File: src/rtl/fmap_reader_pkg.sv
// rtl/fmap_reader_pkg.sv - shared widths and FSM encoding for the feature-map reader
package fmap_reader_pkg;
   localparam int ADDR_W_DEF = 12;
   localparam int WORD_W_DEF = 64;
   localparam int BYTE_W     = 8;

   typedef enum logic [1:0] {
      IDLE = 2'd0,
      RUN  = 2'd1,
      DONE = 2'd2
   } state_t;
endpackage

File: src/rtl/fmap_reader_word_fifo2.sv
// rtl/fmap_reader_word_fifo2.sv - two-entry word buffer between BRAM returns and the byte unpacker
module word_fifo2
   import fmap_reader_pkg::*;
#(
   parameter int WORD_W = WORD_W_DEF
) (
   input  logic              clk,
   input  logic              rst,
   input  logic              push,
   input  logic [WORD_W-1:0] din,
   input  logic              pop,
   output logic              full,
   output logic              empty,
   output logic [WORD_W-1:0] head
);
   logic [WORD_W-1:0] mem_q [2];
   logic              wr_ptr_q;
   logic              rd_ptr_q;
   logic [1:0]        cnt_q;
   logic              do_push;
   logic              do_pop;

   // a push is accepted when there is room or the head leaves in the same cycle
   always_comb begin
      full    = (cnt_q == 2'd2);
      empty   = (cnt_q == 2'd0);
      do_pop  = pop && !empty;
      do_push = push && (!full || do_pop);
      head    = mem_q[rd_ptr_q];
   end

   // storage, pointers and occupancy; push+pop together leaves occupancy unchanged
   always_ff @(posedge clk or negedge rst) begin
      if (!rst) begin
         mem_q[0] <= '0;
         mem_q[1] <= '0;
         wr_ptr_q <= 1'b0;
         rd_ptr_q <= 1'b0;
         cnt_q    <= 2'd0;
      end else begin
         if (do_push) begin
            mem_q[wr_ptr_q] <= din;
            wr_ptr_q        <= ~wr_ptr_q;
         end
         if (do_pop) begin
            rd_ptr_q <= ~rd_ptr_q;
         end
         case ({do_push, do_pop})
            2'b10:   cnt_q <= cnt_q + 2'd1;
            2'b01:   cnt_q <= cnt_q - 2'd1;
            default: cnt_q <= cnt_q;
         endcase
      end
   end
endmodule

File: src/rtl/fmap_reader.sv
// rtl/fmap_reader.sv - streams a BRAM feature-map region out as bytes with ready/valid flow control
module fmap_reader
   import fmap_reader_pkg::*;
#(
   parameter int ADDR_W = ADDR_W_DEF,
   parameter int WORD_W = WORD_W_DEF
) (
   input  logic              clk,
   input  logic              rst,
   input  logic              start,
   input  logic [ADDR_W-1:0] base_addr,
   input  logic [ADDR_W:0]   word_cnt,
   output logic              busy,
   output logic              done,
   output logic              en_BRAM32k,
   output logic [ADDR_W-1:0] addr_BRAM32k,
   input  logic [WORD_W-1:0] dout_BRAM32k,
   output logic [7:0]        out_byte,
   output logic              out_valid,
   input  logic              out_ready,
   output logic              out_last
);
   localparam int                BYTES    = WORD_W / BYTE_W;
   localparam int                IDX_W    = $clog2(BYTES);
   localparam logic [IDX_W-1:0]  LAST_IDX = IDX_W'(BYTES - 1);

   state_t            state_q;
   state_t            state_d;
   logic              en_q;
   logic              ret_q;
   logic [ADDR_W-1:0] addr_q;
   logic [ADDR_W-1:0] rd_ptr_q;
   logic [ADDR_W:0]   issue_left_q;
   logic [ADDR_W:0]   pop_left_q;
   logic [IDX_W-1:0]  idx_q;
   logic              fifo_full;
   logic              fifo_empty;
   logic [WORD_W-1:0] fifo_head;
   logic              hs;
   logic              word_end;
   logic              final_hs;
   logic              issue_ok;
   logic [2:0]        used;

   // ret_q marks the cycle a read's data is on dout_BRAM32k; reset clears it so stale returns are dropped
   word_fifo2 #(
      .WORD_W (WORD_W)
   ) u_fifo (
      .clk   (clk),
      .rst   (rst),
      .push  (ret_q),
      .din   (dout_BRAM32k),
      .pop   (word_end),
      .full  (fifo_full),
      .empty (fifo_empty),
      .head  (fifo_head)
   );

   assign en_BRAM32k   = en_q;
   assign addr_BRAM32k = addr_q;

   // handshake decode and credit check: reads in flight plus buffered words never exceed two
   always_comb begin
      hs       = out_valid && out_ready;
      word_end = hs && (idx_q == LAST_IDX);
      final_hs = word_end && (pop_left_q == (ADDR_W+1)'(1));
      used     = 3'(en_q) + 3'(ret_q)
               + (fifo_full ? 3'd2 : (fifo_empty ? 3'd0 : 3'd1))
               - 3'(word_end);
      issue_ok = (state_q == RUN) && (issue_left_q != '0) && (used <= 3'd1);
   end

   // state register
   always_ff @(posedge clk or negedge rst) begin
      if (!rst) begin
         state_q <= IDLE;
      end else begin
         state_q <= state_d;
      end
   end

   // next state: an empty region goes straight to DONE; a running region ends on its last byte
   always_comb begin
      state_d = state_q;
      case (state_q)
         IDLE: begin
            if (start) begin
               state_d = (word_cnt == '0) ? DONE : RUN;
            end
         end
         RUN: begin
            if (final_hs) begin
               state_d = DONE;
            end
         end
         DONE:    state_d = IDLE;
         default: state_d = IDLE;
      endcase
   end

   // outputs decoded from state and the head of the word buffer
   always_comb begin
      busy      = (state_q != IDLE);
      done      = (state_q == DONE);
      out_valid = (state_q == RUN) && !fifo_empty;
      out_byte  = out_valid ? fifo_head[idx_q*BYTE_W +: BYTE_W] : 8'd0;
      out_last  = out_valid && (idx_q == LAST_IDX) && (pop_left_q == (ADDR_W+1)'(1));
   end

   // read issue, region counters and byte index
   always_ff @(posedge clk or negedge rst) begin
      if (!rst) begin
         en_q         <= 1'b0;
         ret_q        <= 1'b0;
         addr_q       <= '0;
         rd_ptr_q     <= '0;
         issue_left_q <= '0;
         pop_left_q   <= '0;
         idx_q        <= '0;
      end else begin
         ret_q <= en_q;
         en_q  <= issue_ok;
         if ((state_q == IDLE) && start) begin
            rd_ptr_q     <= base_addr;
            issue_left_q <= word_cnt;
            pop_left_q   <= word_cnt;
            idx_q        <= '0;
         end
         if (issue_ok) begin
            addr_q       <= rd_ptr_q;
            rd_ptr_q     <= rd_ptr_q + 1'b1;
            issue_left_q <= issue_left_q - 1'b1;
         end
         if (hs) begin
            idx_q <= word_end ? '0 : idx_q + 1'b1;
         end
         if (word_end) begin
            pop_left_q <= pop_left_q - 1'b1;
         end
      end
   end
endmodule

File: config.mk
export PLATFORM = asap7
export DESIGN_NAME = fmap_reader
export DESIGN_NICKNAME = d
export VERILOG_FILES = /design/src/rtl/fmap_reader_pkg.sv /design/src/rtl/fmap_reader_word_fifo2.sv /design/src/rtl/fmap_reader.sv
export SDC_FILE = /design/constraint.sdc
export NUM_CORES = 1
export LEC_CHECK = 0
export ABC_AREA = 1
export BUFFER_PORTS_ARGS = -buffer_cell BUFx2_ASAP7_75t_R
export CORE_ASPECT_RATIO = 0.6
export CORE_UTILIZATION = 30
export CORNER = WC
export CTS_BUF_LIST = BUFx4_ASAP7_75t_R BUFx8_ASAP7_75t_R
export CTS_CLUSTER_DIAMETER = 15
export DETAILED_ROUTE_END_ITERATION = 16
export GPL_TIMING_DRIVEN = 1
export SYNTH_ARGS = -nofsm -noshare
export SYNTH_HDL_FRONTEND = slang
export SYNTH_HIERARCHICAL = 1
export SYNTH_MINIMUM_KEEP_SIZE = 0
export SYNTH_SLANG_ARGS = --single-unit
File: constraint.sdc
# times in ps, capacitances in fF
create_clock -name clk -period 640 [get_ports clk]
set_clock_uncertainty 15 [all_clocks]
set_input_delay 32 -clock clk [delete_from_list [all_inputs] [get_ports clk]]
set_output_delay 32 -clock clk [all_outputs]
set_load 5 [all_outputs]
==> metrics, run 1 <==
Worst Setup Start Kind register; # DRC 0; Yosys warning count 33; synth top area cells DFFASRHQNx1 38%, NAND3x1 12%, OAI21x1 9.3%; leakage power 1970 nW; register area share after synthesis 0.380; vias in the first global route 12800; Final ANT Viol Nets 0; Initial Util 0.305; Tot GR Track Use 0.0719; P_sw 0.869 mW; post-CTS setup buffer count 0; TritonCTS clock tree built; first-pass GRT wire length 6.69 mm; FF+latch area 71.6 µm²; min Tclk post-route 616 ps; synthesized netlist cell count 1364; WP data arrival 569 ps; Final Cycle Share 0.963; Hold Fails Final Rpt 0; Max clock buf depth 2; Worst Path Max Fanout 20; ant diodes 0; I/O Buffers 117; Final Total Pwr 1.82 mW; root buffer cell BUFx8; max-cap violation count 0; sw frac 0.477; CP max stage cell DFFASRHQNx1; per-cell routed wire length 2.09 µm; outcome complete, no violations; CP Data Required Time 593 ps; clock share of power 0.111; count of pins over their slew limit 0; CTS Buf Count 17; multi-input logic area 97.5 µm²; Worst VDD drop 0.00231 V; Min Hold Slack 7.64 ps; vias per inst 6.68; crit path kind register to output pin; FF+latch count, synth 189; Combinational Power Share 0.592; final cell utilization of the core 0.367; worst min-delay path class input pin to register; GPL Wtd Cong 0.554; die area 736 µm²; Max Clock Freq 1.62 GHz; worst-margin pin slew 273 ps; critical path, cell by cell BUFx6f > BUFx3 > NOR2x1 > AO21x1 > OA21x2 > OR4x1 > AND3x1 > BUFx2; RSZ-0062 raised after global routing false; reg2reg setup slack 46 ps; fin cells 2063; first-pass detailed-route iteration total 6; share of power burned in registers 0.297; Floorplan Core Area 619 µm²; share of cells above drive strength 1 0.292; Clk Latency, worst-skew pair 99 ps; row count 71; Synth Cell Area 189 µm²; nets@finish 1965; Post-DP HPWL 2.99 mm; final global-route overflow total 0; H-tree depth 4; total wire length 4.31 mm; Power Density 8020 nW/µm²; post-synth top area cell DFFASRHQNx1; IO Count 118; largest net degree at the start of global routing 85; Slew headroom 0.147; # fillers 2909; Netlist cell types 41; syn_area_per_cell 0.138 µm²; final setup TNS 0 ps; synth-to-layout area growth 20.5%; Commonest cells post-synth 189 x DFFASRHQNx1, 188 x INVx1, 170 x NAND2x1; Worst Setup End Kind output pin; vias 13800; most frequent cell after synthesis DFFASRHQNx1; ys async rst share 1.00; Die Wd 34.4 µm; cell count after placement 1795; drt first-iter violations 206; Clock transition at path regs 30 ps; Sink Count 189; Int Pwr 0.951 mW; Synth Flop Type DFFASRHQNx1; endpoints failing setup 0; die height 21.4 µm; Yosys top cell area share 0.380; CP max stage delay 100 ps
-- repair_timing --
item                       CTS  global route
gates cloned                 0             0
setup endpoints to repair    8             8
hold endpoints to repair   249            10
hold buffers               227             9
-- layer usage --
metal  global-route usage  vias to the layer above  routed length (µm)
M7                      0                        -                   0
M6                      0                        0                   0
M5                 0.0198                        0                 128
M4                 0.0206                      126                 319
M3                  0.131                      712                1940
M2                  0.181                     7711                1920
M1                      -                     5222                   -
-- kinds of logic after synthesis --
logic type	Yosys count	share of synthesized area
compound gates	333	0.189
xor+xnor	19	0.0162
buf+inv	290	0.103
flops	189	0.380
other cells	2	0.000464
simple gates	531	0.312
-- per-stage QoR --
stage	worst slack (ps)	cell area, µm²
2_1_floorplan	61.8	197
3_3_place_gp	56.3	204
3_5_place_dp	52.0	204
4_1_cts	1.64	227
5_1_grt	0.410	227
6_report	23.8	227
-- critical path, delay by kind of cell, from the launching register on --
| kind | cells | cell delay (ps) |
|---|---|---|
| flip-flops | 1 | 100 |
| AO/OA/AOI/OAI | 2 | 84 |
| AND/OR/NAND/NOR | 3 | 112 |
| buffers and inverters | 3 | 161 |
-- power by group through the flow --
stage               Clock [mW]  Combinational (mW)  Sequential [mW]
global placement             0                1.04            0.546
global route             0.215                1.13            0.549
floorplan                    0               0.956            0.534
finish                   0.202                1.08            0.541
detailed placement           0                1.05            0.548
CTS                      0.206                1.08            0.541
-- registers in the layout, indices dropped and copies added, names as in the netlist --
register         count
u_fifo/mem_q       128
issue_left_q        13
pop_left_q          13
addr_BRAM32k        12
rd_ptr_q            12
idx_q                3
state_q              2
u_fifo/cnt_q         2
en_BRAM32k           1
ret_q                1
u_fifo/rd_ptr_q      1
u_fifo/wr_ptr_q      1
-- cell type report --
class	instances	share of cell area
Clock inverter	14	0.00937
Sequential cell	189	0.315
Tap cell	178	0.0228
Clock buffer	18	0.0139
Tie cell	189	0.0364
Inverter	192	0.0377
Multi-Input combinational cell	883	0.429
Timing Repair Buffer	400	0.136
-- placed cells by master, fill, tap and decap left out, types with 2 or more instances in the layout --
cell type | netlist | layout
BUFx8 | 0 | 21
INVx2 | 3 | 7
TIEHIx1 | 2 | 189
AO221x1 | 5 | 5
OR3x1 | 20 | 20
BUFx6f | 4 | 12
NAND2x1 | 170 | 170
NOR2x2 | 2 | 3
NOR3x2 | 2 | 2
AND5x1 | 4 | 4
NAND3x1 | 145 | 145
AND3x1 | 38 | 38
DFFASRHQNx1 | 189 | 189
OR2x2 | 3 | 3
OAI22x1 | 2 | 2
AO21x1 | 105 | 105
NOR2x1 | 97 | 96
OAI21x1 | 151 | 151
AOI22x1 | 3 | 3
BUFx3 | 5 | 5
AOI21x1 | 22 | 22
NAND2x2 | 12 | 12
BUFx5 | 10 | 9
AO22x1 | 2 | 2
OR4x1 | 3 | 3
NOR3x1 | 2 | 2
INVx8 | 0 | 2
AND2x2 | 30 | 30
XOR2x2 | 18 | 18
INVx1 | 188 | 185
BUFx2 | 62 | 371
OA211x2 | 3 | 3
INVx4 | 1 | 3
OA21x2 | 38 | 38
INVx6 | 0 | 4
-- final timing paths --
kind | cells past startpoint | start | endpoint
worst max register to register | 8 | issue_left_q[0] | rd_ptr_q[0]
worst min register to register | 1 | issue_left_q[6] | issue_left_q[6]
min in group asynchronous | 4 | rst | u_fifo/mem_q[21]
worst max-delay path | 8 | u_fifo/rd_ptr_q | out_byte[3]
worst min-delay path | 5 | word_cnt[2] | issue_left_q[2]
max in group asynchronous | 4 | rst | u_fifo/mem_q[5]
Note: power is estimated with default switching activity, not from simulation.
==> run 2, diff against run 1 <==
CORE_UTILIZATION = 62   (was 30)
PLACE_DENSITY = 0.84   (was default)
==> run 2 against run 1 <==
  * Non-clock buffer count is 59 lower
  * Die area is 48% lower
  * Fmax is 1.9% lower
  * Critical endpoint is now out_byte[7]
  * Clock power is 6% lower
  * Clock-buffer cell count is 1 higher
  * Register-to-register slack worse by 3 ps
  * Sequential cell count stayed put
==> metrics, run 2 (synthesized netlist as in run 1, its figures left out) <==
outcome complete, no violations; Worst path most repeated cell OA21x2; kind of cell adding the most delay to the critical path simple AND/OR/NAND/NOR gates; Clock transition at path regs 29 ps (about the same); crit path kind register to output pin; share of cells above drive strength 1 0.269 (-0.0229); count of pins over their slew limit 0 (unchanged); Reg with most FFs u_fifo/mem_q; CP Data Required Time 593 ps (about the same); min Tclk post-route 628 ps (+12.2 ps); Final Total Pwr 1.80 mW (-1.3%); total wire length 3.98 mm (-7.5%); synth-to-layout area growth 16.7%; die area 380 µm² (-48%); CTS Buf Count 17 (unchanged); Max Clock Freq 1.59 GHz (-1.9%); Post-DP HPWL 2.74 mm (-8.4%); CP bufs+invs 2 (-1); first-pass GRT wire length 6.27 mm (-6.3%); max reg flops 128 (unchanged); Worst VDD drop 0.00428 V (+86%); first-pass detailed-route iteration total 4 (-2); final global-route overflow total 0 (unchanged); most frequent cells in the layout 311 x BUFx2, 189 x DFFASRHQNx1, 189 x TIEHIx1; largest net degree at the start of global routing 89 (+4.7%); # fillers 1424 (-51%); vias in the first global route 12300 (-3.2%); leakage power 1900 nW (-3.8%); ant diodes 0 (unchanged); TritonCTS clock tree built; I/O Buffers 117 (unchanged); IO Count 118 (unchanged); Floorplan Core Area 297 µm² (-52%); Final ANT Viol Nets 0 (unchanged); root buffer cell BUFx8; vias 13900 (+0.70%); Sink Count 189 (unchanged); Clk Latency, worst-skew pair 95 ps (-4 ps); CP max stage cell DFFASRHQNx1; Top Registers u_fifo/mem_q (128), issue_left_q (13), pop_left_q (13); endpoints failing setup 0 (unchanged); multi-input logic area 97.5 µm² (unchanged); worst-margin pin slew 256 ps (-17.0 ps); nets@finish 1906 (-3.0%); RSZ-0062 raised after global routing false; Worst Setup End Kind output pin; WP data arrival 581 ps (+12 ps); H-tree depth 4 (unchanged); Slew headroom 0.200 (+0.0530); Final Cycle Share 0.982 (+0.0190); Max clock buf depth 2 (unchanged); commonest non-fill, non-tap cell in the layout BUFx2; worst min-delay path class input pin to register; max-cap violation count 0 (unchanged); row count 49 (-31%); Worst Setup Start Kind register; Hold Fails Final Rpt 0 (unchanged); vias per inst 7.21 (+8.0%); FF+latch area 71.6 µm² (unchanged); drt first-iter violations 372 (+81%); GPL Wtd Cong 0.596 (+7.5%); final setup TNS 0 ps (unchanged); Power Density 8180 nW/µm² (+2.0%); Die Wd 24.5 µm (-29%); CP max stage delay 97 ps (-2 ps); Worst Path Max Fanout 58 (+190%); Tot GR Track Use 0.127 (+0.0549); critical path, cell by cell BUFx6f > NOR2x1 > AO21x1 > OA21x2 > OA21x2 > OR3x1 > AND3x1 > BUFx2; # DRC 0 (unchanged); Initial Util 0.634 (+0.330); per-cell routed wire length 2.07 µm (-0.86%); post-CTS setup buffer count 0 (unchanged); die height 15.5 µm (-28%)
run 2: changes by cell type in the layout (fill, tap and decap cells not counted), moves of 2 or more:
| cell | before | now |
|---|---|---|
| BUFx5 | 9 | 7 |
| INVx4 | 3 | 5 |
| BUFx2 | 371 | 311 |
| INVx6 | 4 | 1 |
| BUFx3 | 5 | 7 |
| INVx8 | 2 | 0 |
| INVx2 | 7 | 9 |
run 2: cell type report:
| class | count | share of cell area |
|---|---|---|
| sequential | 189 | 0.326 |
| inverter | 192 | 0.0389 |
| multi-input combinational | 883 | 0.443 |
| clock inverter | 13 | 0.00597 |
| tie | 189 | 0.0376 |
| clock buffer | 19 | 0.0151 |
| timing repair buffer | 341 | 0.120 |
| tap | 98 | 0.0130 |
run 2: metal layers:
| metal | up-vias | wire length [µm] | GRT usage |
|---|---|---|---|
| M1 | 5104 | - | - |
| M2 | 7601 | 1500 | 0.329 |
| M3 | 1053 | 1880 | 0.236 |
| M4 | 110 | 502 | 0.0303 |
| M5 | 0 | 103 | 0.0281 |
| M6 | 0 | 0 | 0 |
| M7 | - | 0 | 0 |
run 2: path summary, 6_finish.rpt:
check,end,cells after the start,from,slack [ps]
setup / recovery,out_byte[7],8,u_fifo/rd_ptr_q,12
hold / removal,rd_ptr_q[10],5,base_addr[10],7
setup reg to reg,rd_ptr_q[10],13,u_fifo/cnt_q[0],43
hold reg to reg,ret_q,1,en_BRAM32k,73
max in group asynchronous,issue_left_q[2],4,rst,513
min in group asynchronous,u_fifo/mem_q[31],4,rst,15
run 2: worst reg2reg max path, delay by kind of cell (launching register included):
kind,cells,stage delay (ps)
and+or+nand+nor,4,127
DFF,1,93
AOI/OAI and AO/OA,4,110
buffers and inverters,5,222
run 2: through the flow:
stage / hold WS (ps) / instance area (µm²) / setup WS [ps] / utilization / instances
2_1_floorplan: -11.2 / 197 / 61.8 / - / 1551
6_report: 6.50 / 220 / 11.7 / 0.740 / 1924
3_5_place_dp: 57.4 / 202 / 57.0 / 0.681 / 1717
5_1_grt: 1.41 / 220 / 2.72 / 0.740 / 1924
4_1_cts: 1.14 / 220 / 5.80 / 0.740 / 1923
3_3_place_gp: 57.0 / 202 / 65.6 / 0.681 / 1717
run 2: power breakdown:
part	leakage (nW)	internal, mW	total (mW)	switching (mW)
Sequential	430	0.453	0.543	0.0891
Combinational	1390	0.404	1.07	0.660
Clock	79.9	0.0863	0.190	0.104
Total	1900	0.944	1.80	0.853
run 2: repair_timing:
action | 4_1_cts | 5_1_grt
endpoints found under the setup margin | 8 | 8
hold buffers | 174 | 1
hold endpoints to repair | 251 | 2
pin swaps | 0 | 0
==> run 3, diff against run 2 <==
CORE_UTILIZATION = 65   (was 62)
PLACE_DENSITY = 0.87   (was 0.84)
clock period = 745 ps   (was 640 ps; I/O delays follow)
==> run 3 against run 2 <==
  * Critical path depth rose by 2
  * Routed wire length is 1.6% lower
  * Final cell count down 0.94%
  * Cell area decreased by 0.80%
  * First-iteration DRC count is 17% lower
  * Setup slack gained 51 ps
  * Sequential share of layout area grew 0.26 points
  * Combinational power is 16% lower
  * Non-clock buffer count down 16
  * Register-to-register slack gained 20 ps
  * Largest power group unchanged
==> metrics, run 3 (synthesized netlist as in run 1, its figures left out) <==
crit path kind register to register; Reg with most FFs u_fifo/mem_q; RSZ-0062 raised after global routing false; Reg2Reg Depth 10 (-3); CP max stage delay 119 ps (+21 ps); max reg flops 128 (unchanged); Max clock buf depth 2 (unchanged); # fillers 1302 (-8.6%); Die Wd 24.0 µm (-2.1%); Hold Fails Final Rpt 0 (unchanged); Max Clock Freq 1.47 GHz; share of cells above drive strength 1 0.261 (-0.00812); row count 48 (-2.0%); worst min-delay path class input pin to asynchronous set/reset pin; Tot GR Track Use 0.132 (+0.00557); largest net degree at the start of global routing 72 (-19%); leakage power 1860 nW (-2.0%); post-CTS setup buffer count 0 (unchanged); vias per inst 7.21 (about the same); Worst Path Max Fanout 17 (-71%); IO Count 118 (unchanged); final setup TNS 0 ps (unchanged); Final Cycle Share 0.916; Slew headroom 0.0847 (-0.116); DR WL M4 522 µm (+4.0%); most frequent cells in the layout 304 x BUFx2, 189 x DFFASRHQNx1, 189 x TIEHIx1; CP Data Required Time 793 ps (+200 ps); CP max stage cell DFFASRHQNx1; Floorplan Core Area 284 µm² (-4.4%); CTS Buf Count 17 (unchanged); Worst VDD drop 0.00467 V (+8.9%); FF+latch area 71.6 µm² (unchanged); per-cell routed wire length 2.06 µm (-0.70%); ant diodes 0 (unchanged); H-tree depth 4 (unchanged); GPL Wtd Cong 0.586 (-1.7%); first-pass GRT wire length 6.24 mm (-0.46%); Sink Count 189 (unchanged); max-cap violation count 0 (unchanged); Final ANT Viol Nets 0 (unchanged); Post-DP HPWL 2.67 mm (-2.4%); I/O Buffers 117 (unchanged); fin cells 1906 (-0.94%); root buffer cell BUFx8; WL M3 1.89 mm (+0.85%); WP data arrival 730 ps (+149 ps); TritonCTS clock tree built; first-pass detailed-route iteration total 4 (unchanged); vias 13700 (-0.97%); Final Total Pwr 1.53 mW (-15%); synth-to-layout area growth 15.7%; vias in the first global route 12400 (+0.60%); commonest non-fill, non-tap cell in the layout BUFx2; min Tclk post-route 682 ps; nets@finish 1890 (-0.84%); Clock transition at path regs 29 ps (about the same); Power Density 7020 nW/µm² (-14%); cell count after placement 1703 (-0.82%); DRT M2 WL 1.41 mm (-6.5%); CP bufs+invs 1 (-1); # DRC 0 (unchanged); total wire length 3.92 mm (-1.6%); final global-route overflow total 0 (unchanged); count of pins over their slew limit 0 (unchanged); kind of cell adding the most delay to the critical path simple AND/OR/NAND/NOR gates; Initial Util 0.664 (+0.0292); multi-input logic area 97.5 µm² (about the same); Top Registers u_fifo/mem_q (128), issue_left_q (13), pop_left_q (13); die area 364 µm² (-4.1%); Crit path depth 10 (+2); outcome complete, no violations; Worst Setup End Kind register; Worst Setup Start Kind register; critical path, cell by cell AND2x2 > NOR3x2 > NAND3x2 > INVx2 > NAND2x1 > NAND2x1 > AOI21x1 > AND2x2 > NAND2x1 > NAND3x1; Worst path most repeated cell NAND2x1; endpoints failing setup 0 (unchanged); worst-margin pin slew 293 ps (+37.0 ps); die height 15.2 µm (-2.0%); drt first-iter violations 308 (-17%); Clk Latency, worst-skew pair 96 ps (about the same)
-- run 3: cell count changes in the layout (fill, tap and decap cells not counted), sizes merged --
cell,previous run,this run
BUF,360,345
INV,204,203
-- run 3: worst paths after layout --
check / end / slack, ps / from
hold reg to reg: ret_q / 72 / en_BRAM32k
hold / removal: u_fifo/mem_q[30] / 7 / rst
setup reg to reg: rd_ptr_q[0] / 63 / u_fifo/cnt_q[1]
min in group clk: rd_ptr_q[8] / 8 / base_addr[8]
max in group asynchronous: rd_ptr_q[5] / 594 / rst
setup / recovery: rd_ptr_q[0] / 63 / u_fifo/cnt_q[1]
-- run 3: cell type report --
type,instances,area share
tie cells,189,0.0379
inverters,192,0.0391
repair buffers,325,0.113
clock inverters,12,0.00575
flip-flops and latches,189,0.328
clock buffers,20,0.0160
multi-input cells,883,0.447
well taps,96,0.0128
-- run 3: timing repair --
| action | in CTS | in global routing |
|---|---|---|
| setup endpoints to repair | 0 | 0 |
| hold buffers | 170 | 1 |
| hold endpoints to repair | 234 | 1 |
-- run 3: metal layers --
layer | vias up | part of all wire | GRT usage
M1 | 5072 | - | -
M2 | 7477 | 0.36 | 0.327
M3 | 1064 | 0.48 | 0.258
M4 | 121 | 0.13 | 0.0369
M5 | 0 | 0.025 | 0.0266
M6 | 0 | 0 | 0
M7 | - | 0 | 0
-- run 3: report_power, final --
group / internal (mW) / switching [mW]
logic: 0.338 / 0.559
registers: 0.390 / 0.0781
clock network: 0.0774 / 0.0878
-- run 3: stage by stage --
step / setup slack, ps / hold WS [ps] / instance area (µm²) / util
global placement: 87.1 / 47.9 / 201 / 0.707
CTS: 72.4 / 1.89 / 218 / 0.768
detailed placement: 75.8 / 48.5 / 201 / 0.707
global route: 34.2 / 3.18 / 218 / 0.768
floorplan: 167 / -6.00 / 197 / -
finish: 62.9 / 6.58 / 218 / 0.768
-- run 3: worst register-to-register path: stages, from the launching register on --
cell         delay, ps
DFFASRHQNx1        119
AND2x2              55
NOR3x2              51
NAND3x2             55
INVx2               39
NAND2x1             26
NAND2x1             19
AOI21x1             75
AND2x2             119
NAND2x1             46
NAND3x1             32
